Note: the PDK is modified. The flow below ran on ASAP7 with modified .lib files, in which the cells' delays, pin capacitances and power were randomly rescaled. The results are therefore not those of the original ASAP7. The other PDK files (.lef, .gds, wire RC) are unchanged.

`config.mk`:
```
export PLATFORM = asap7
export DESIGN_NAME = load_buffer
export DESIGN_NICKNAME = d
export VERILOG_FILES = /design/src/rtl/load_buffer.sv
export SDC_FILE = /design/constraint.sdc
export NUM_CORES = 1
export LEC_CHECK = 0
export ABC_AREA = 0
export BUFFER_PORTS_ARGS = -buffer_cell BUFx2_ASAP7_75t_R
export CORE_MARGIN = 2
export CORE_UTILIZATION = 25
export CORNER = WC
export CTS_BUF_LIST = BUFx8_ASAP7_75t_R
export CTS_CLUSTER_DIAMETER = 10
export DETAILED_ROUTE_END_ITERATION = 12
export PLACE_DENSITY_LB_ADDON = 0.08
export SETUP_SLACK_MARGIN = 10.0
export SYNTH_ARGS = -nofsm -noshare
export SYNTH_HDL_FRONTEND = slang
export SYNTH_SLANG_ARGS = --single-unit
export WC_NLDM_LIB_FILES = /design/modified/asap7sc7p5t_AO_RVT_SS_nldm_211120.lib /design/modified/asap7sc7p5t_INVBUF_RVT_SS_nldm_220122.lib /design/modified/asap7sc7p5t_OA_RVT_SS_nldm_211120.lib /design/modified/asap7sc7p5t_SIMPLE_RVT_SS_nldm_211120.lib /design/modified/asap7sc7p5t_SEQ_RVT_SS_nldm_220123.lib
```
`constraint.sdc`:
```
# times in ps, capacitances in fF
create_clock -name clk_in -period 810 [get_ports clk_in]
set_input_delay 162 -clock clk_in [delete_from_list [all_inputs] [get_ports clk_in]]
set_output_delay 162 -clock clk_in [all_outputs]
set_load 2 [all_outputs]
```
`src/rtl/load_buffer.sv`:
```
// In-order load buffer between the address unit and the memory controller.
// Issues one read at a time, extends the returned data and broadcasts it on the CDB lane.
module load_buffer #(
    parameter int                       LBDepth       = 8,
    parameter int                       LBWidth       = 3,
    parameter logic [31:0]              IOAddr        = 32'h30000,
    parameter int                       ROBWidth      = 4,
    parameter int                       InstTypeWidth = 6,
    parameter logic [InstTypeWidth-1:0] OpLB          = 6'd11,
    parameter logic [InstTypeWidth-1:0] OpLH          = 6'd12,
    parameter logic [InstTypeWidth-1:0] OpLW          = 6'd13,
    parameter logic [InstTypeWidth-1:0] OpLBU         = 6'd14,
    parameter logic [InstTypeWidth-1:0] OpLHU         = 6'd15
) (
    input  logic                     clk_in,
    input  logic                     rst_in,
    input  logic                     rdy_in,
    input  logic                     addrunit_lbuffer_en_in,
    input  logic [31:0]              addrunit_lbuffer_addr_in,
    input  logic [ROBWidth-1:0]      addrunit_lbuffer_dest_in,
    input  logic [InstTypeWidth-1:0] addrunit_lbuffer_opcode_in,
    output logic                     lbuffer_rs_rdy_out,
    input  logic                     rob_lbuffer_rst_in,
    input  logic [ROBWidth-1:0]      rob_lbuffer_head_in,
    input  logic                     rob_lbuffer_store_busy_in,
    output logic                     lbuffer_memctrl_en_out,
    output logic [31:0]              lbuffer_memctrl_addr_out,
    output logic [1:0]               lbuffer_memctrl_size_out,
    input  logic                     memctrl_lbuffer_valid_in,
    input  logic [31:0]              memctrl_lbuffer_data_in,
    output logic [ROBWidth-1:0]      cdb_lbuffer_b_out,
    output logic [31:0]              cdb_lbuffer_result_out
);

    typedef enum logic [1:0] {IDLE, WAIT, DRAIN} state_t;

    state_t state_q, state_d;

    logic [31:0]              addr_mem [LBDepth];
    logic [ROBWidth-1:0]      dest_mem [LBDepth];
    logic [InstTypeWidth-1:0] op_mem   [LBDepth];

    logic [LBWidth-1:0] head, tail;
    logic [LBWidth:0]   count;
    logic               push, pop, issue, eligible;

    function automatic logic [1:0] access_size(input logic [InstTypeWidth-1:0] op);
        if (op == OpLB || op == OpLBU) return 2'd0;
        if (op == OpLH || op == OpLHU) return 2'd1;
        return 2'd2;
    endfunction

    function automatic logic [31:0] extend_data(input logic [InstTypeWidth-1:0] op,
                                                input logic [31:0] raw);
        logic signed [7:0]  raw_b;
        logic signed [15:0] raw_h;
        raw_b = raw[7:0];
        raw_h = raw[15:0];
        if (op == OpLB)  return {{24{raw_b[7]}}, raw_b};
        if (op == OpLH)  return {{16{raw_h[15]}}, raw_h};
        if (op == OpLBU) return {24'd0, raw[7:0]};
        if (op == OpLHU) return {16'd0, raw[15:0]};
        return raw;
    endfunction

    // One slot is kept in reserve for the load already in flight in the address unit.
    assign lbuffer_rs_rdy_out = (int'(count) <= LBDepth - 2);

    assign push = addrunit_lbuffer_en_in && !rob_lbuffer_rst_in;

    always_comb begin
        eligible = (count != '0) && !rob_lbuffer_store_busy_in &&
                   ((addr_mem[head] < IOAddr) || (dest_mem[head] == rob_lbuffer_head_in));
        state_d  = state_q;
        issue    = 1'b0;
        pop      = 1'b0;
        case (state_q)
            IDLE:    if (eligible) begin
                         issue   = 1'b1;
                         state_d = WAIT;
                     end
            WAIT:    if (memctrl_lbuffer_valid_in) begin
                         pop     = 1'b1;
                         state_d = IDLE;
                     end
            DRAIN:   if (memctrl_lbuffer_valid_in) state_d = IDLE;
            default: state_d = IDLE;
        endcase
        // A flushed in-flight read must still be absorbed before the next one can issue.
        if (rob_lbuffer_rst_in) begin
            issue = 1'b0;
            pop   = 1'b0;
            if (state_q == WAIT || state_q == DRAIN)
                state_d = memctrl_lbuffer_valid_in ? IDLE : DRAIN;
            else
                state_d = IDLE;
        end
    end

    always_ff @(posedge clk_in) begin
        if (rst_in)      state_q <= IDLE;
        else if (rdy_in) state_q <= state_d;
    end

    always_ff @(posedge clk_in) begin
        if (!rst_in && rdy_in && push) begin
            addr_mem[tail] <= addrunit_lbuffer_addr_in;
            dest_mem[tail] <= addrunit_lbuffer_dest_in;
            op_mem[tail]   <= addrunit_lbuffer_opcode_in;
        end
    end

    always_ff @(posedge clk_in) begin
        if (rst_in) begin
            head                     <= '0;
            tail                     <= '0;
            count                    <= '0;
            lbuffer_memctrl_en_out   <= 1'b0;
            lbuffer_memctrl_addr_out <= '0;
            lbuffer_memctrl_size_out <= '0;
            cdb_lbuffer_b_out        <= '0;
            cdb_lbuffer_result_out   <= '0;
        end else begin
            cdb_lbuffer_b_out <= '0;
            if (rdy_in) begin
                if (rob_lbuffer_rst_in) begin
                    head                   <= '0;
                    tail                   <= '0;
                    count                  <= '0;
                    lbuffer_memctrl_en_out <= 1'b0;
                end else begin
                    if (push) tail <= tail + 1'b1;
                    if (pop)  head <= head + 1'b1;
                    case ({push, pop})
                        2'b10:   count <= count + 1'b1;
                        2'b01:   count <= count - 1'b1;
                        default: ;
                    endcase
                    if (issue) begin
                        lbuffer_memctrl_en_out   <= 1'b1;
                        lbuffer_memctrl_addr_out <= addr_mem[head];
                        lbuffer_memctrl_size_out <= access_size(op_mem[head]);
                    end else if (pop) begin
                        lbuffer_memctrl_en_out   <= 1'b0;
                    end
                    if (pop) begin
                        cdb_lbuffer_b_out      <= dest_mem[head];
                        cdb_lbuffer_result_out <= extend_data(op_mem[head], memctrl_lbuffer_data_in);
                    end
                end
            end
        end
    end

endmodule

```
`asap7_excerpts/config.mk`:
```
# From asap7/config.mk (excerpt)
# The design's config.mk overrides what is set with ?=.
export DONT_USE_CELLS          = *x1p*_ASAP7* *xp*_ASAP7*
export DONT_USE_CELLS          += SDF* ICG*
export IO_PLACER_H             ?= M4
export IO_PLACER_V             ?= M5
export PLACE_DENSITY ?= 0.60
export MIN_ROUTING_LAYER       ?= M2
export MIN_CLK_ROUTING_LAYER   ?= M4
export MAX_ROUTING_LAYER       ?= M7
```
`asap7_excerpts/tech.lef`:
```
# From asap7/lef/asap7_tech_1x_201209.lef (excerpt)
LAYER M1
  TYPE ROUTING ;
  DIRECTION VERTICAL ;
  PITCH 0.036 ;
  WIDTH 0.018 ;
END M1
LAYER M2
  TYPE ROUTING ;
  DIRECTION HORIZONTAL ;
  WIDTH 0.018 ;
  PITCH 0.045 0.036 ;
END M2
LAYER M3
  TYPE ROUTING ;
  DIRECTION VERTICAL ;
  PITCH 0.036 ;
  WIDTH 0.018 ;
END M3
LAYER M4
  TYPE ROUTING ;
  DIRECTION HORIZONTAL ;
  PITCH 0.048 ;
  WIDTH 0.024 ;
END M4
LAYER M5
  TYPE ROUTING ;
  DIRECTION VERTICAL ;
  PITCH 0.048 ;
  WIDTH 0.024 ;
END M5
LAYER M6
  TYPE ROUTING ;
  DIRECTION HORIZONTAL ;
  PITCH 0.064 ;
  WIDTH 0.032 ;
END M6
LAYER M7
  TYPE ROUTING ;
  DIRECTION VERTICAL ;
  PITCH 0.064 ;
  WIDTH 0.032 ;
  TYPE ROUTING ;
  DIRECTION VERTICAL ;
END M7
# From asap7/lef/asap7sc7p5t_28_R_1x_220121a.lef (excerpt)
SITE asap7sc7p5t
  CLASS CORE ;
  SIZE 0.054 BY 0.270 ;
END asap7sc7p5t
```
`asap7_excerpts/setRC.tcl`:
```
# From asap7/setRC.tcl (excerpt)
# kohm/um and fF/um, for estimates until the routed wires are extracted.
set_layer_rc -layer M2 -resistance 4.62311E-02 -capacitance 1.84542E-01
set_layer_rc -layer M3 -resistance 3.63251E-02 -capacitance 1.53955E-01
set_layer_rc -layer M4 -resistance 2.03083E-02 -capacitance 1.89434E-01
set_layer_rc -layer M5 -resistance 1.93005E-02 -capacitance 1.71593E-01
set_layer_rc -layer M6 -resistance 1.18619E-02 -capacitance 1.76146E-01
set_layer_rc -layer M7 -resistance 1.25311E-02 -capacitance 1.47030E-01
set_wire_rc -signal -resistance 3.23151E-02 -capacitance 1.73323E-01
set_wire_rc -clock -resistance 5.13971E-02 -capacitance 1.44549E-01
```
`asap7_excerpts/modified/cells.lib`:
```
/* modified .lib: these are not the original PDK's values */
/* An excerpt, not the whole library; the values are the modified ones that the flow read. It holds,
   for a selection of cell families, the type with the most total area after synthesis (run 1). Some
   cells of the worst setup path after synthesis (run 1) are included. Delay tables are given for
   some arcs of that path, cut to the rows and columns near its slews and loads. Of an arc's
   conditions, only those that set its delay on the path are kept. The other tables are samples, cut
   to their first index points. Units and nominal conditions, the same in each file, are given once.
   Other cells, attributes and tables are omitted. */
/* /design/modified/asap7sc7p5t_AO_RVT_SS_nldm_211120.lib (modified) */
library (asap7sc7p5t_AO_RVT_SS_nldm_211120) {
  delay_model : table_lookup;
  capacitive_load_unit (1,ff);
  leakage_power_unit : "1pW";
  time_unit : "1ps";
  voltage_unit : "1V";
  input_threshold_pct_fall : 50;
  input_threshold_pct_rise : 50;
  nom_voltage : 0.63;
  output_threshold_pct_fall : 50;
  output_threshold_pct_rise : 50;
  slew_lower_threshold_pct_fall : 10;
  slew_lower_threshold_pct_rise : 10;
  slew_upper_threshold_pct_fall : 90;
  slew_upper_threshold_pct_rise : 90;
  lu_table_template (delay_template_7x7_x1) {
    variable_1 : input_net_transition;
    variable_2 : total_output_net_capacitance;
  }
  power_lut_template (power_template_7x7_x1) {
    variable_1 : input_transition_time;
    variable_2 : total_output_net_capacitance;
  }
  cell (AO21x1_ASAP7_75t_R) {
    area : 0.08748;
    leakage_power () {
      value : 1802.99;
    }
    pin (Y) {
      direction : output;
      function : "(A1 * A2) + (B)";
      internal_power () {
        related_pin : "B";
        when : "(!A1 * !A2)";
        rise_power (power_template_7x7_x1) {
          index_1 ("5, 10, 20");
          index_2 ("0.72, 1.44, 2.88");
          values ( \
            "0.0957782, 0.0989202, 0.101321", \
            "0.0930038, 0.0962674, 0.0988955", \
            "0.0879028, 0.0907904, 0.0940601" \
          );
        }
      }
    }
    pin (A1) {
      direction : input;
      capacitance : 0.432185;
      rise_capacitance : 0.432185;
      fall_capacitance : 0.42593;
    }
    pin (A2) {
      direction : input;
      capacitance : 0.443732;
      rise_capacitance : 0.443532;
      fall_capacitance : 0.443732;
    }
    pin (B) {
      direction : input;
      capacitance : 0.444478;
      rise_capacitance : 0.441286;
      fall_capacitance : 0.444478;
    }
  }
  cell (AOI22x1_ASAP7_75t_R) {
    area : 0.1458;
    pin (Y) {
      direction : output;
      function : "(!A1 * !B1) + (!A1 * !B2) + (!A2 * !B1) + (!A2 * !B2)";
      timing () {
        related_pin : "A2";
        timing_sense : negative_unate;
        timing_type : combinational;
        when : "(A1 * !B1 * B2)";
        cell_rise (delay_template_7x7_x1) {
          index_1 ("20, 40");
          index_2 ("0.72, 1.44, 2.88");
          values ( \
            "24.6162, 30.2486, 41.1604", \
            "31.0476, 37.4196, 48.4972" \
          );
        }
      }
    }
    pin (A1) {
      direction : input;
      capacitance : 0.829631;
      rise_capacitance : 0.829631;
      fall_capacitance : 0.818636;
    }
    pin (A2) {
      direction : input;
      capacitance : 0.942556;
      rise_capacitance : 0.942556;
      fall_capacitance : 0.942178;
    }
    pin (B1) {
      direction : input;
      capacitance : 0.756948;
      rise_capacitance : 0.756948;
      fall_capacitance : 0.75453;
    }
    pin (B2) {
      direction : input;
      capacitance : 0.872214;
      rise_capacitance : 0.864142;
      fall_capacitance : 0.872214;
    }
  }
}
/* /design/modified/asap7sc7p5t_INVBUF_RVT_SS_nldm_220122.lib (modified) */
library (asap7sc7p5t_INVBUF_RVT_SS_nldm_211120) {
  lu_table_template (delay_template_7x7_x1) {
    variable_1 : input_net_transition;
    variable_2 : total_output_net_capacitance;
  }
  cell (BUFx2_ASAP7_75t_R) {
    area : 0.0729;
    leakage_power () {
      value : 2470.53;
    }
    pin (Y) {
      direction : output;
      function : "A";
    }
    pin (A) {
      direction : input;
      capacitance : 0.450785;
      rise_capacitance : 0.450785;
      fall_capacitance : 0.450674;
    }
  }
  cell (BUFx6f_ASAP7_75t_R) {
    area : 0.1458;
    pin (Y) {
      direction : output;
      function : "A";
      timing () {
        related_pin : "A";
        timing_sense : positive_unate;
        timing_type : combinational;
        cell_rise (delay_template_7x7_x1) {
          index_1 ("20, 40, 80, 160");
          index_2 ("5.76, 11.52");
          values ( \
            "28.9511, 35.4148", \
            "35.3193, 41.8761", \
            "44.5133, 51.1632", \
            "57.5194, 64.3709" \
          );
        }
      }
    }
    pin (A) {
      direction : input;
      capacitance : 0.996124;
      rise_capacitance : 0.996124;
      fall_capacitance : 0.995038;
    }
  }
  cell (INVx1_ASAP7_75t_R) {
    area : 0.04374;
    leakage_power () {
      value : 487.939;
    }
    pin (Y) {
      direction : output;
      function : "!A";
      timing () {
        related_pin : "A";
        timing_sense : negative_unate;
        timing_type : combinational;
        cell_rise (delay_template_7x7_x1) {
          index_1 ("5, 10");
          index_2 ("0.72, 1.44, 2.88");
          values ( \
            "9.14115, 13.4534, 21.9684", \
            "10.7691, 15.1111, 23.6358" \
          );
        }
      }
    }
    pin (A) {
      direction : input;
      capacitance : 0.578766;
      rise_capacitance : 0.578766;
      fall_capacitance : 0.578112;
    }
  }
}
/* /design/modified/asap7sc7p5t_OA_RVT_SS_nldm_211120.lib (modified) */
library (asap7sc7p5t_OA_RVT_SS_nldm_211120) {
  lu_table_template (delay_template_7x7_x1) {
    variable_1 : input_net_transition;
    variable_2 : total_output_net_capacitance;
  }
  cell (OA211x2_ASAP7_75t_R) {
    area : 0.11664;
    leakage_power () {
      value : 1526.41;
    }
    pin (Y) {
      direction : output;
      function : "(A1 * B * C) + (A2 * B * C)";
      timing () {
        related_pin : "A2";
        timing_sense : positive_unate;
        timing_type : combinational;
        cell_fall (delay_template_7x7_x1) {
          index_1 ("20, 40");
          index_2 ("1.44, 2.88, 5.76");
          values ( \
            "69.2377, 77.2913, 90.1193", \
            "76.8896, 84.9425, 97.7514" \
          );
        }
      }
    }
    pin (A1) {
      direction : input;
      capacitance : 0.407266;
      rise_capacitance : 0.405049;
      fall_capacitance : 0.407266;
    }
    pin (A2) {
      direction : input;
      capacitance : 0.433263;
      rise_capacitance : 0.433263;
      fall_capacitance : 0.432858;
    }
    pin (B) {
      direction : input;
      capacitance : 0.328448;
      rise_capacitance : 0.328448;
      fall_capacitance : 0.323941;
    }
    pin (C) {
      direction : input;
      capacitance : 0.33764;
      rise_capacitance : 0.33764;
      fall_capacitance : 0.331442;
    }
  }
}
/* /design/modified/asap7sc7p5t_SIMPLE_RVT_SS_nldm_211120.lib (modified) */
library (asap7sc7p5t_SIMPLE_RVT_SS_nldm_211120) {
  lu_table_template (delay_template_7x7_x1) {
    variable_1 : input_net_transition;
    variable_2 : total_output_net_capacitance;
  }
  power_lut_template (power_template_7x7_x1) {
    variable_1 : input_transition_time;
    variable_2 : total_output_net_capacitance;
  }
  cell (AND2x2_ASAP7_75t_R) {
    area : 0.08748;
    leakage_power () {
      value : 2235.88;
    }
    pin (Y) {
      direction : output;
      function : "(A * B)";
      timing () {
        related_pin : "A";
        timing_sense : positive_unate;
        timing_type : combinational;
        cell_rise (delay_template_7x7_x1) {
          index_1 ("5, 10");
          index_2 ("1.44, 2.88");
          values ( \
            "23.2319, 27.8902", \
            "24.4026, 29.0586" \
          );
        }
      }
    }
    pin (A) {
      direction : input;
      capacitance : 0.366947;
      rise_capacitance : 0.366947;
      fall_capacitance : 0.358466;
    }
    pin (B) {
      direction : input;
      capacitance : 0.402118;
      rise_capacitance : 0.401708;
      fall_capacitance : 0.402118;
    }
  }
  cell (FAx1_ASAP7_75t_R) {
    area : 0.20412;
    leakage_power () {
      value : 2615.4;
    }
    pin (CON) {
      direction : output;
      function : "(!A * !B) + (!A * !CI) + (!B * !CI)";
      timing () {
        related_pin : "A";
        timing_sense : negative_unate;
        timing_type : combinational;
        cell_rise (delay_template_7x7_x1) {
          index_1 ("5, 10, 20");
          index_2 ("0.72, 1.44, 2.88");
          values ( \
            "29.3143, 38.6923, 57.2906", \
            "31.0267, 40.4333, 59.0762", \
            "34.0513, 43.4914, 62.1168" \
          );
        }
      }
    }
    pin (SN) {
      direction : output;
      function : "(A * B * !CI) + (A * !B * CI) + (!A * B * CI) + (!A * !B * !CI)";
    }
    pin (A) {
      direction : input;
      capacitance : 1.36195;
      rise_capacitance : 1.36195;
      fall_capacitance : 1.35928;
    }
    pin (B) {
      direction : input;
      capacitance : 1.49021;
      rise_capacitance : 1.48939;
      fall_capacitance : 1.49021;
    }
    pin (CI) {
      direction : input;
      capacitance : 1.13084;
      rise_capacitance : 1.12712;
      fall_capacitance : 1.13084;
    }
  }
  cell (NAND2x1_ASAP7_75t_R) {
    area : 0.08748;
    leakage_power () {
      value : 693.532;
    }
    pin (Y) {
      direction : output;
      function : "(!A) + (!B)";
      timing () {
        related_pin : "B";
        timing_sense : negative_unate;
        timing_type : combinational;
        cell_fall (delay_template_7x7_x1) {
          index_1 ("10, 20, 40, 80");
          index_2 ("0.72, 1.44, 2.88");
          values ( \
            "7.91497, 10.2976, 15.0008", \
            "10.1027, 12.8177, 17.5178", \
            "13.0404, 16.7687, 22.6379", \
            "16.6927, 21.807, 29.9229" \
          );
        }
      }
    }
    pin (A) {
      direction : input;
      capacitance : 0.943397;
      rise_capacitance : 0.943397;
      fall_capacitance : 0.910268;
    }
    pin (B) {
      direction : input;
      capacitance : 0.942933;
      rise_capacitance : 0.942839;
      fall_capacitance : 0.942933;
    }
  }
  cell (NAND2x2_ASAP7_75t_R) {
    area : 0.1458;
    pin (Y) {
      direction : output;
      function : "(!A) + (!B)";
      timing () {
        related_pin : "A";
        timing_sense : negative_unate;
        timing_type : combinational;
        cell_fall (delay_template_7x7_x1) {
          index_1 ("20, 40, 80");
          index_2 ("1.44, 2.88, 5.76");
          values ( \
            "10.7249, 13.2864, 18.0212", \
            "13.3849, 16.4806, 21.8653", \
            "17.0053, 21.046, 27.7182" \
          );
        }
      }
    }
    pin (A) {
      direction : input;
      capacitance : 1.82704;
      rise_capacitance : 1.82704;
      fall_capacitance : 1.76494;
    }
    pin (B) {
      direction : input;
      capacitance : 1.94917;
      rise_capacitance : 1.94917;
      fall_capacitance : 1.94681;
    }
  }
  cell (NOR2x1_ASAP7_75t_R) {
    area : 0.08748;
    leakage_power () {
      value : 1731.24;
    }
    pin (Y) {
      direction : output;
      function : "(!A * !B)";
      timing () {
        related_pin : "A";
        timing_sense : negative_unate;
        timing_type : combinational;
        cell_rise (delay_template_7x7_x1) {
          index_1 ("5, 10");
          index_2 ("0.72, 1.44, 2.88");
          values ( \
            "11.5741, 15.4337, 23.0686", \
            "12.9287, 16.817, 24.4833" \
          );
        }
      }
      internal_power () {
        related_pin : "B";
        rise_power (power_template_7x7_x1) {
          index_1 ("5, 10");
          index_2 ("0.72, 1.44, 2.88");
          values ( \
            "0.211294, 0.214369, 0.216058", \
            "0.205629, 0.209318, 0.212404" \
          );
        }
      }
    }
    pin (A) {
      direction : input;
      capacitance : 1.02482;
      rise_capacitance : 0.99527;
      fall_capacitance : 1.02482;
    }
    pin (B) {
      direction : input;
      capacitance : 1.04166;
      rise_capacitance : 1.04166;
      fall_capacitance : 1.03978;
    }
  }
  cell (OR3x1_ASAP7_75t_R) {
    area : 0.08748;
    leakage_power () {
      value : 1646.38;
    }
    pin (Y) {
      direction : output;
      function : "(A) + (B) + (C)";
      timing () {
        related_pin : "B";
        timing_sense : positive_unate;
        timing_type : combinational;
        cell_fall (delay_template_7x7_x1) {
          index_1 ("20, 40, 80");
          index_2 ("0.72, 1.44");
          values ( \
            "50.1813, 56.2533", \
            "54.969, 61.057", \
            "63.2176, 69.5503" \
          );
        }
      }
    }
    pin (A) {
      direction : input;
      capacitance : 0.653523;
      rise_capacitance : 0.653523;
      fall_capacitance : 0.652642;
    }
    pin (B) {
      direction : input;
      capacitance : 0.607975;
      rise_capacitance : 0.600128;
      fall_capacitance : 0.607975;
    }
    pin (C) {
      direction : input;
      capacitance : 0.608595;
      rise_capacitance : 0.597963;
      fall_capacitance : 0.608595;
    }
  }
  cell (XNOR2x2_ASAP7_75t_R) {
    area : 0.16038;
    leakage_power () {
      value : 2558.37;
    }
    pin (Y) {
      direction : output;
      function : "(A * B) + (!A * !B)";
      timing () {
        related_pin : "A";
        timing_sense : positive_unate;
        timing_type : combinational;
        when : "B";
        cell_rise (delay_template_7x7_x1) {
          index_1 ("5, 10");
          index_2 ("1.44, 2.88");
          values ( \
            "42.2159, 50.0069", \
            "43.9679, 51.7616" \
          );
        }
      }
    }
    pin (A) {
      direction : input;
      capacitance : 0.911213;
      rise_capacitance : 0.910391;
      fall_capacitance : 0.911213;
    }
    pin (B) {
      direction : input;
      capacitance : 0.867379;
      rise_capacitance : 0.867379;
      fall_capacitance : 0.781384;
    }
  }
}
/* /design/modified/asap7sc7p5t_SEQ_RVT_SS_nldm_220123.lib (modified) */
library (asap7sc7p5t_SEQ_RVT_SS_nldm_220123) {
  lu_table_template (delay_template_7x7) {
    variable_1 : input_net_transition;
    variable_2 : total_output_net_capacitance;
  }
  power_lut_template (passive_power_template_7x1) {
    variable_1 : input_transition_time;
  }
  cell (DFFHQNx1_ASAP7_75t_R) {
    area : 0.2916;
    leakage_power () {
      value : 2109.32;
    }
    pin (QN) {
      direction : output;
      function : "IQN";
      timing () {
        related_pin : "CLK";
        timing_sense : non_unate;
        timing_type : rising_edge;
        cell_rise (delay_template_7x7) {
          index_1 ("5, 10");
          index_2 ("1.44, 2.88");
          values ( \
            "60.4624, 70.347", \
            "61.8858, 71.7751" \
          );
        }
      }
    }
    pin (CLK) {
      direction : input;
      capacitance : 0.442172;
      rise_capacitance : 0.442101;
      fall_capacitance : 0.442172;
      internal_power () {
        when : "(!D * !QN)";
        fall_power (passive_power_template_7x1) {
          index_1 ("5, 10, 20");
          values ( \
            "0.401659, 0.399787, 0.396141" \
          );
        }
      }
    }
    pin (D) {
      direction : input;
      capacitance : 0.519479;
      rise_capacitance : 0.519479;
      fall_capacitance : 0.51347;
    }
    ff (IQN,IQNN) {
      clocked_on : "CLK";
      next_state : "!D";
    }
  }
}
```
Results with the modified .lib:
The excerpt's cells in the synthesized netlist (run 1)
- cells by type (library cell ; number ; area (um2)):
    DFFHQNx1 ; 422 ; 123.055
    AO21x1 ; 496 ; 43.390
    NOR2x1 ; 348 ; 30.443
    NAND2x1 ; 122 ; 10.673
    AND2x2 ; 119 ; 10.410
    BUFx2 ; 139 ; 10.133
    OA211x2 ; 76 ; 8.865
    INVx1 ; 138 ; 6.036
    BUFx6f ; 17 ; 2.479
    XNOR2x2 ; 7 ; 1.123
    OR3x1 ; 11 ; 0.962
    FAx1 ; 1 ; 0.204
    AOI22x1 ; 1 ; 0.146
    NAND2x2 ; 1 ; 0.146
    types not in the excerpt (25) ; 247 ; 30.341
    all cells ; 2145 ; 278.405

Worst setup path after synthesis (run 1), arc by arc
Ideal clock, no wire load.
- path kind: register -> register
- clock arrival at the launching flip-flop: 0.0 ps
- arcs (library cell ; pins ; edges ; input transition (ps) ; load capacitance (fF) ; cell delay (ps) ; arrival at the output (ps)):
    DFFHQNx1 ; CLK to QN ; rise to rise ; 0.0 ; 2.63 ; 67.2 ; 67.2
    BUFx6f ; A to Y ; rise to rise ; 43.8 ; 6.15 ; 36.6 ; 103.8
    BUFx6f ; A to Y ; rise to rise ; 21.0 ; 9.38 ; 33.3 ; 137.1
    BUFx4f ; A to Y ; rise to rise ; 27.5 ; 5.10 ; 34.3 ; 171.4
    NAND2x1 ; B to Y ; rise to fall ; 23.6 ; 0.36 ; 9.2 ; 180.6
    AO33x2 ; A3 to Y ; fall to fall ; 9.0 ; 1.99 ; 77.9 ; 258.5
    OR3x1 ; B to Y ; fall to fall ; 32.3 ; 0.94 ; 55.0 ; 313.5
    AOI22x1 ; A2 to Y ; fall to rise ; 23.3 ; 0.39 ; 23.0 ; 336.6
    AO32x1 ; A1 to Y ; rise to rise ; 28.9 ; 1.00 ; 48.9 ; 385.5
    BUFx6f ; A to Y ; rise to rise ; 29.4 ; 6.98 ; 33.3 ; 418.8
    NAND2x2 ; A to Y ; rise to fall ; 22.3 ; 3.61 ; 14.9 ; 433.7
    BUFx3 ; A to Y ; fall to fall ; 26.9 ; 6.29 ; 41.2 ; 474.9
    OA211x2 ; A2 to Y ; fall to fall ; 27.4 ; 0.52 ; 66.9 ; 541.8
    BUFx3 ; A to Y ; fall to fall ; 26.1 ; 0.51 ; 29.1 ; 570.9
- arrival: 570.9 ps
- required time: 803.5 ps
- setup slack: 232.6 ps

Results with the modified .lib:
==> impl_metrics.yaml, run 1 <==
outcome:
  status: "completed"
cts:
  cts-root-buf: "BUFx8"
  cts_resized: 0
  clock_path_buffers: 3
  cts.sinks: 422
  ctsHoldBuffers: 0
  insertion_delay_ps: 123
  cts_tree: "built"
  h-tree-depth: 3
  cts-buffers-inserted: 67
  clkTransAtPathRegs_ps: 19
  cts_setup_buffers: 0
floorplan:
  die_y_um: 37.4
  ios: 157
  die_x_um: 37.4
  die_area_um2: 1400
  core_area_um2: 1110
  initial_core_util_pct: 25.2
  rows: 123
yosys:
  synth_top_area_share_pct: 44.2
  synth_most_common_cell: "AO21x1"
  synth-warning-count: 1
  async_reset_ff_share_pct: 0
  synth_nets: 2231
  ys_seq_area_share_pct: 44.2
  synth-seq-cells: 422
  ys_top_cells_by_area: "DFFHQNx1 (44%), AO21x1 (16%), NOR2x1 (11%)"
  synth.avg_cell_area_um2: 0.130
  netlist_area_um2: 278
  synthCells: 2145
  yosysUniqueCellTypes: 39
  synth_common_cells: "AO21x1 (496), DFFHQNx1 (422), NOR2x1 (348)"
  synth_ff_type: "DFFHQNx1"
  yosysTopAreaCell: "DFFHQNx1"
setup_path:
  cp_slowest_cell: "DFFHQNx3"
  critPathMaxStageDelay_ps: 117
  crit_type: "reg -> reg"
  crit_chain: "BUFx3, AND2x2, AO211x2, OA211x2, AO211x2, AND5x1, AO32x2, NAND2x2, OA211x2"
  end_kind: "flip-flop"
  start_kind: "flip-flop"
  required_ps: 911
  worst_ep_arrival_time_ps: 845
  crit_fanout: 35
timing:
  grt_setup_unrepaired: "no"
  hold_viol_final: 0
  min_period_ps: 743
  setup_viol: 0
  fin_crit_sh_pct: 91.8
  clock_skew_ps: 7.85
  worst_pin_slew_ps: 241
  drv_slew: 0
  fin_setup_tns_ps: 0
  max_freq_mhz: 1350
  maxSlewHeadroom_pct: 24.8
power:
  vdd_drop_max_uv: 812
  p_clk_share_pct: 39.0
  p_switching_w: 0.000255
  p_per_area_nw_per_um2: 3380
  leakage_nw: 3730
  switching_share_pct: 24.9
  comb_power_share_pct: 12.9
  p_int_w: 0.000765
  seq_power_share_pct: 48.1
route:
  drc: 0
  wire_per_inst_um: 2.88
  vias_per_cell: 7.13
  drt_iter0_markers: 376
  antenna_left: 0
  vias: 18289
  finalWirelength_um: 7390
  dr.pass1.iters: 4
grt:
  grt_max_degree: 69
  grt.overflow.total: 0
  grt.total_usage_pct: 6.23
  top_usage_layer: "M2"
  grt_pass1_vias: 16743
  m2_usage_pct: 15.1
  grt_first_pass_wirelength_um: 10700
  grtUsagem3_pct: 11.6
  m4_usage_pct: 2.08
placed_design:
  place_congestion: 0.537
  io_buffer_count: 156
  place_area_um2: 287
  hpwlAfterDp_um: 4610
layout:
  diodes: 0
  syn2layout_area_growth_pct: 8.81
  fin_util_pct: 27.4
  drive_gt1_share_pct: 23.7
  nets: 2295
  design_area_um2: 303
min_path:
  min_from: "lbuffer_memctrl_addr_out[25]"
  hold_path.class: "reg -> reg"
flow_run:
  maxCapViolations: 0
==> logic make-up after synthesis <==
family | count (synthesis) | share of synthesized area (%)
adders and majority gates | 1 | 0.0733
AOI/OAI and AO/OA | 722 | 26.3
buffers and inverters | 339 | 8.15
DFF | 422 | 44.2
and+or+nand+nor | 652 | 20.7
xor gates and xnor gates | 9 | 0.529
==> critical path: cells and delay by family, from the launching register on <==
family / cells / cell delay [ps]
AOI/OAI and AO/OA: 5 / 352
and+or+nand+nor: 3 / 158
DFF: 1 / 117
buffers and inverters: 1 / 73
==> state kept, by name, indices dropped and copies added (netlist names), named ones only <==
signal,count
addr_mem,256
head,3
state_q,2
tail,3
cdb_lbuffer_result_out,32
dest_mem,32
cdb_lbuffer_b_out,4
lbuffer_memctrl_size_out,2
lbuffer_memctrl_addr_out,32
lbuffer_memctrl_en_out,1
op_mem,48
count,4
==> per-layer routing <==
layer  vias up  part of all wire (%)  wire (um)
M5           0                   3.5        256
M1        7244                     -          -
M2       10166                    45       3350
M3         689                    44       3250
M6           0                     0          0
M7           -                     0          0
M4         190                   7.3        542
==> layout by cell type (no fill, tap or decap), drive strengths merged, types with 16 or more instances in the layout <==
cell type / synthesis / routed
NAND2: 123 / 123
INV: 140 / 172
OA21: 16 / 16
NOR2: 349 / 349
OAI21: 24 / 24
AOI221: 24 / 24
AND2: 122 / 122
AOI21: 53 / 53
AO21: 496 / 496
AND3: 20 / 20
OA211: 76 / 76
BUF: 199 / 279
DFFHQN: 422 / 422
==> power by group through the flow <==
stage / Sequential (W) / Combinational [W] / Clock [W]
6_report: 0.000493 / 0.000132 / 0.000400
5_1_grt: 0.000494 / 0.000140 / 0.000430
2_1_floorplan: 0.000504 / 0.000110 / 0
3_3_place_gp: 0.000506 / 0.000132 / 0
3_5_place_dp: 0.000506 / 0.000133 / 0
4_1_cts: 0.000493 / 0.000133 / 0.000410
==> per-stage QoR <==
step | total power [W] | setup WS (ps) | cells | hold WS [ps]
2_1_floorplan | 0.000614 | 233 | 2145 | 71.5
3_3_place_gp | 0.000639 | 70.8 | 2448 | 75.4
3_5_place_dp | 0.000639 | 63.7 | 2448 | 76.4
4_1_cts | 0.00104 | 59.7 | 2565 | 73.0
5_1_grt | 0.00106 | 35.5 | 2565 | 72.0
6_report | 0.00102 | 66.6 | 2565 | 76.5
==> worst paths after layout <==
check | end | slack [ps] | cells after the start
max reg2reg | lbuffer_memctrl_addr_out[7] | 67 | 9
max | lbuffer_memctrl_addr_out[7] | 67 | 9
min | lbuffer_memctrl_addr_out[25] | 76 | 1
min reg2reg | lbuffer_memctrl_addr_out[25] | 76 | 1
==> layout make-up <==
type	instances	area, um^2
Multi-Input combinational cell	1384	133
Fill cell	4983	804
Timing Repair Buffer	194	15.6
Tap cell	308	8.98
Clock inverter	32	1.44
Sequential cell	422	123
Inverter	140	6.24
Clock buffer	85	14.9
Note: power is estimated with default switching activity, not from simulation.
==> run 2, diff against run 1 <==
- CORE_UTILIZATION: 25 -> 40
- clock period: 810 -> 811 ps (I/O delays scaled with it)
Results with the modified .lib:
==> run 2 against run 1 <==
  * Routed wire length fell by 13%
  * Clock power is 13% lower
  * Final cell count down 3.0%
  * Critical path depth rose by 1
  * Count of clock-buffer cells in the layout shrank 17
  * Critical path type unchanged
  * Critical endpoint is now lbuffer_memctrl_addr_out[18]
==> impl_metrics.yaml, run 2 (same netlist as run 1, synthesis figures left out) <==
setup_path:
  cp_slowest_cell: "DFFHQNx3"
  required_ps: 920
  critPathMaxStageDelay_ps: 97
  end_kind: "flip-flop"
  crit_chain: "BUFx6f, AND2x2, AO211x2, OA211x2, AO211x2, AND5x1, AO32x2, BUFx3, AO21x1, OA211x2"
  crit_fanout: 77
  worst_ep_arrival_time_ps: 851
  crit_type: "reg -> reg"
  start_kind: "flip-flop"
  crit_family: "compound AO/OA/AOI/OAI gates"
  path_buf_inv: 2
placed_design:
  place_ws_ps: 81.0
  place_area_um2: 285
  io_buffer_count: 156
  place_congestion: 0.559
  hpwlAfterDp_um: 4140
route:
  antenna_left: 0
  drt_iter0_markers: 356
  drc: 0
  wire_per_inst_um: 2.59
  finalWirelength_um: 6450
  vias_per_cell: 7.23
  dr.pass1.iters: 4
  vias: 17979
cts:
  clkTransAtPathRegs_ps: 20
  cts-root-buf: "BUFx8"
  ctsHoldBuffers: 0
  cts_setup_buffers: 0
  h-tree-depth: 2
  cts-buffers-inserted: 58
  insertion_delay_ps: 122
  cts_tree: "built"
  cts.sinks: 422
  clock_path_buffers: 3
  cts_resized: 0
power:
  vdd_drop_max_uv: 1270
  p_per_area_nw_per_um2: 3250
  power_w: 0.000969
  leakage_nw: 3680
layout:
  diodes: 0
  drive_gt1_share_pct: 23.2
  design_area_um2: 299
  fin_util_pct: 43.3
  nets: 2290
  largest_reg_flops: 256
  syn2layout_area_growth_pct: 7.22
  final_common_cell: "AO21x1"
  layout_common_cells: "AO21x1 (496), DFFHQNx1 (421), NOR2x1 (348), INVx1 (167), BUFx2 (156)"
  regMostFlops: "addr_mem"
  top_regs: "addr_mem: 256 flops, op_mem: 48 flops"
grt:
  grt_first_pass_wirelength_um: 9650
  grt.overflow.total: 0
  grt_max_degree: 78
  grt_pass1_vias: 16579
  grt.total_usage_pct: 8.17
timing:
  grt_setup_unrepaired: "no"
  setup_viol: 0
  setup_slack_ps: 69.3
  maxSlewHeadroom_pct: 27.8
  max_freq_mhz: 1350
  min_period_ps: 742
  clock_skew_ps: 7.71
  fin_setup_tns_ps: 0
  fin_crit_sh_pct: 91.5
  worst_pin_slew_ps: 231
  drv_slew: 0
  hold_viol_final: 0
floorplan:
  die_area_um2: 923
  die_x_um: 30.4
  die_y_um: 30.4
  initial_core_util_pct: 40.4
  ios: 157
  core_area_um2: 689
  rows: 97
min_path:
  hold_path.class: "reg -> reg"
outcome:
  status: "completed"
flow_run:
  maxCapViolations: 0
## run 2: per-layer routing
metal  wire length, um  global-route usage, %  up-vias
M1                   -                      -     7227
M2                2880                   20.1     9885
M3                2920                   15.7      679
M4                 393                   1.94      188
M5                 246                   2.24        0
M6                   0                      0        0
M7                   0                      0        -
## run 2: metrics by stage
| stage | hold slack, ps | cells |
|---|---|---|
| finish | 78.1 | 2488 |
| global route | 72.9 | 2488 |
| CTS | 74.2 | 2488 |
| detailed placement | 76.2 | 2387 |
| global placement | 77.3 | 2387 |
| floorplan | 71.5 | 2145 |
## run 2: worst paths after layout
| kind | startpoint | to | slack, ps | cells past startpoint |
|---|---|---|---|---|
| worst max-delay path | flip-flop | lbuffer_memctrl_addr_out[18] | 69 | 10 |
| worst min register to register | cdb_lbuffer_result_out[12] | cdb_lbuffer_result_out[12] | 78 | 1 |
| worst max register to register | flip-flop | lbuffer_memctrl_addr_out[18] | 69 | 10 |
| worst min-delay path | cdb_lbuffer_result_out[12] | cdb_lbuffer_result_out[12] | 78 | 1 |
## run 2: worst reg2reg max path, stage delays in order (launching register included)
cell and delay, ps:
DFFHQNx3 97, BUFx6f 72, AND2x2 68, AO211x2 41, OA211x2 78, AO211x2 47
AND5x1 28, AO32x2 88, BUFx3 75, AO21x1 64, OA211x2 73
## run 2: power breakdown
| group | internal, W | switching [W] | leakage, nW |
|---|---|---|---|
| Clock | 0.000174 | 0.000172 | 303 |
| Sequential | 0.000472 | 0.0000194 | 889 |
| Combinational | 0.0000761 | 0.0000520 | 2480 |
| Total | 0.000722 | 0.000244 | 3680 |
## run 2: layout make-up
cell class / instances / area, um^2
fillers: 3515 / 390
multi-input cells: 1384 / 133
flip-flops and latches: 422 / 123
repair buffers: 198 / 16.0
clock buffers: 68 / 11.9
well taps: 243 / 7.09
inverters: 140 / 6.23
clock inverters: 33 / 1.52
==> run 3, diff against run 2 <==
- CORE_ASPECT_RATIO: default -> 1.75
Results with the modified .lib:
==> run 3 against run 2 <==
  * Die area grew 0.89%
  * Non-clock buffer count grew 6
  * Core utilization about the same
  * Cell area down 0.28%
  * Final cell count increased by 0.44%
  * Power down 2.5%
  * Clock skew is essentially flat
  * Sequential share of layout area up 0.12 points
  * Worst setup slack got worse by 4.3 ps
  * Fmax shrank 0.58%
  * Critical endpoint is now lbuffer_memctrl_addr_out[5]
==> impl_metrics.yaml, run 3 (same netlist as run 1, synthesis figures left out) <==
cts:
  ctsHoldBuffers: 0
  cts_setup_buffers: 0
  insertion_delay_ps: 121
  cts_tree: "built"
  clock_path_buffers: 3
  cts-root-buf: "BUFx8"
  clkTransAtPathRegs_ps: 20
  cts_resized: 0
  h-tree-depth: 2
  cts.sinks: 422
  cts-buffers-inserted: 53
route:
  drc: 0
  finalWirelength_um: 6480
  antenna_left: 0
  drt_iter0_markers: 404
  wire_per_inst_um: 2.59
  dr.pass1.iters: 4
  vias_per_cell: 7.11
  vias: 17767
power:
  p_per_area_nw_per_um2: 3180
  vdd_drop_max_uv: 978
  leakage_nw: 3640
layout:
  drive_gt1_share_pct: 23.0
  nets: 2291
  top_regs: "addr_mem: 256 flops, op_mem: 48 flops"
  regMostFlops: "addr_mem"
  final_common_cell: "AO21x1"
  final_cells: 2499
  diodes: 0
  syn2layout_area_growth_pct: 6.92
  layout_common_cells: "AO21x1 (496), DFFHQNx1 (421), NOR2x1 (348), INVx1 (169), BUFx2 (156)"
  largest_reg_flops: 256
timing:
  fin_crit_sh_pct: 92.0
  setup_viol: 0
  maxSlewHeadroom_pct: 31.1
  grt_setup_unrepaired: "no"
  clock_skew_ps: 7.71
  hold_viol_final: 0
  fin_setup_tns_ps: 0
  worst_pin_slew_ps: 220
  min_period_ps: 746
  max_freq_mhz: 1340
  drv_slew: 0
outcome:
  status: "completed"
placed_design:
  dp_cells: 2406
  place_congestion: 0.564
  hpwlAfterDp_um: 4410
  io_buffer_count: 156
floorplan:
  die_area_um2: 931
  rows: 128
  die_x_um: 23.9
  core_area_um2: 687
  ios: 157
  initial_core_util_pct: 40.5
  die_y_um: 38.9
setup_path:
  crit_fanout: 39
  start_kind: "flip-flop"
  reg2reg_slack_ps: 65
  cp_slowest_cell: "DFFHQNx3"
  worst_ep_arrival_time_ps: 848
  crit_chain: "INVx5, NAND2x1, AO33x2, AO221x1, XNOR2x1, AO32x2, NAND2x2, OA211x2"
  crit_family: "compound AO/OA/AOI/OAI gates"
  end_kind: "flip-flop"
  critPathMaxStageDelay_ps: 125
  path_buf_inv: 1
  required_ps: 913
  crit_type: "reg -> reg"
grt:
  grt_pass1_vias: 16178
  grt_max_degree: 69
  grt.overflow.total: 0
  grt_first_pass_wirelength_um: 9650
  grt.total_usage_pct: 8.17
flow_run:
  maxCapViolations: 0
min_path:
  hold_path.class: "reg -> reg"
==> run 3: cell count changes in the layout (fill, tap and decap cells not counted), sizes merged <==
cell	delta
BUF	-2
==> run 3: power by group <==
part	switching (W)	internal [W]	total, W
Combinational	0.0000525	0.0000762	0.000131
Sequential	0.0000194	0.000472	0.000492
Clock	0.000168	0.000154	0.000322
==> run 3: worst register-to-register path, stage by stage, from the launching register on <==
cell and delay, ps:
DFFHQNx3 125, INVx5 88, NAND2x1 35, AO33x2 75, AO221x1 78, XNOR2x1 54, AO32x2 90, NAND2x2 73
OA211x2 110
==> run 3: through the flow <==
stage | instance area (um^2) | setup slack, ps | hold WS (ps) | utilization (%) | total power, W
after floorplan | 278 | 234 | 71.5 | - | 0.000614
after global placement | 286 | 84.0 | 76.7 | 41.6 | 0.000637
after detailed placement | 286 | 78.2 | 75.8 | 41.6 | 0.000638
after CTS | 298 | 75.4 | 71.0 | 43.3 | 0.000955
after global routing | 298 | 42.3 | 70.0 | 43.3 | 0.000980
final | 298 | 65.0 | 77.7 | 43.3 | 0.000946
==> run 3: routing by layer <==
layer / vias to the layer above / GRT usage, % / wire length [um]
M7: - / 0 / 0
M6: 0 / 0 / 0
M5: 0 / 1.73 / 169
M4: 136 / 2.47 / 453
M3: 657 / 17.6 / 3300
M2: 9747 / 17.7 / 2560
M1: 7227 / - / -
==> run 3: final timing paths <==
check | endpoint | start | cells after the start
setup / recovery | lbuffer_memctrl_addr_out[5] | flip-flop | 8
hold / removal | cdb_lbuffer_result_out[30] | cdb_lbuffer_result_out[30] | 1
setup reg to reg | lbuffer_memctrl_addr_out[5] | flip-flop | 8
hold reg to reg | cdb_lbuffer_result_out[30] | cdb_lbuffer_result_out[30] | 1
==> run 3: final cells by class <==
cell class                      instances  area, um^2
Inverter                              140        6.23
Clock buffer                           60        10.5
Multi-Input combinational cell       1384         133
Tap cell                              256        7.46
Clock inverter                         33        1.47
Sequential cell                       422         123
Timing Repair Buffer                  204        16.3
Fill cell                            3496         389
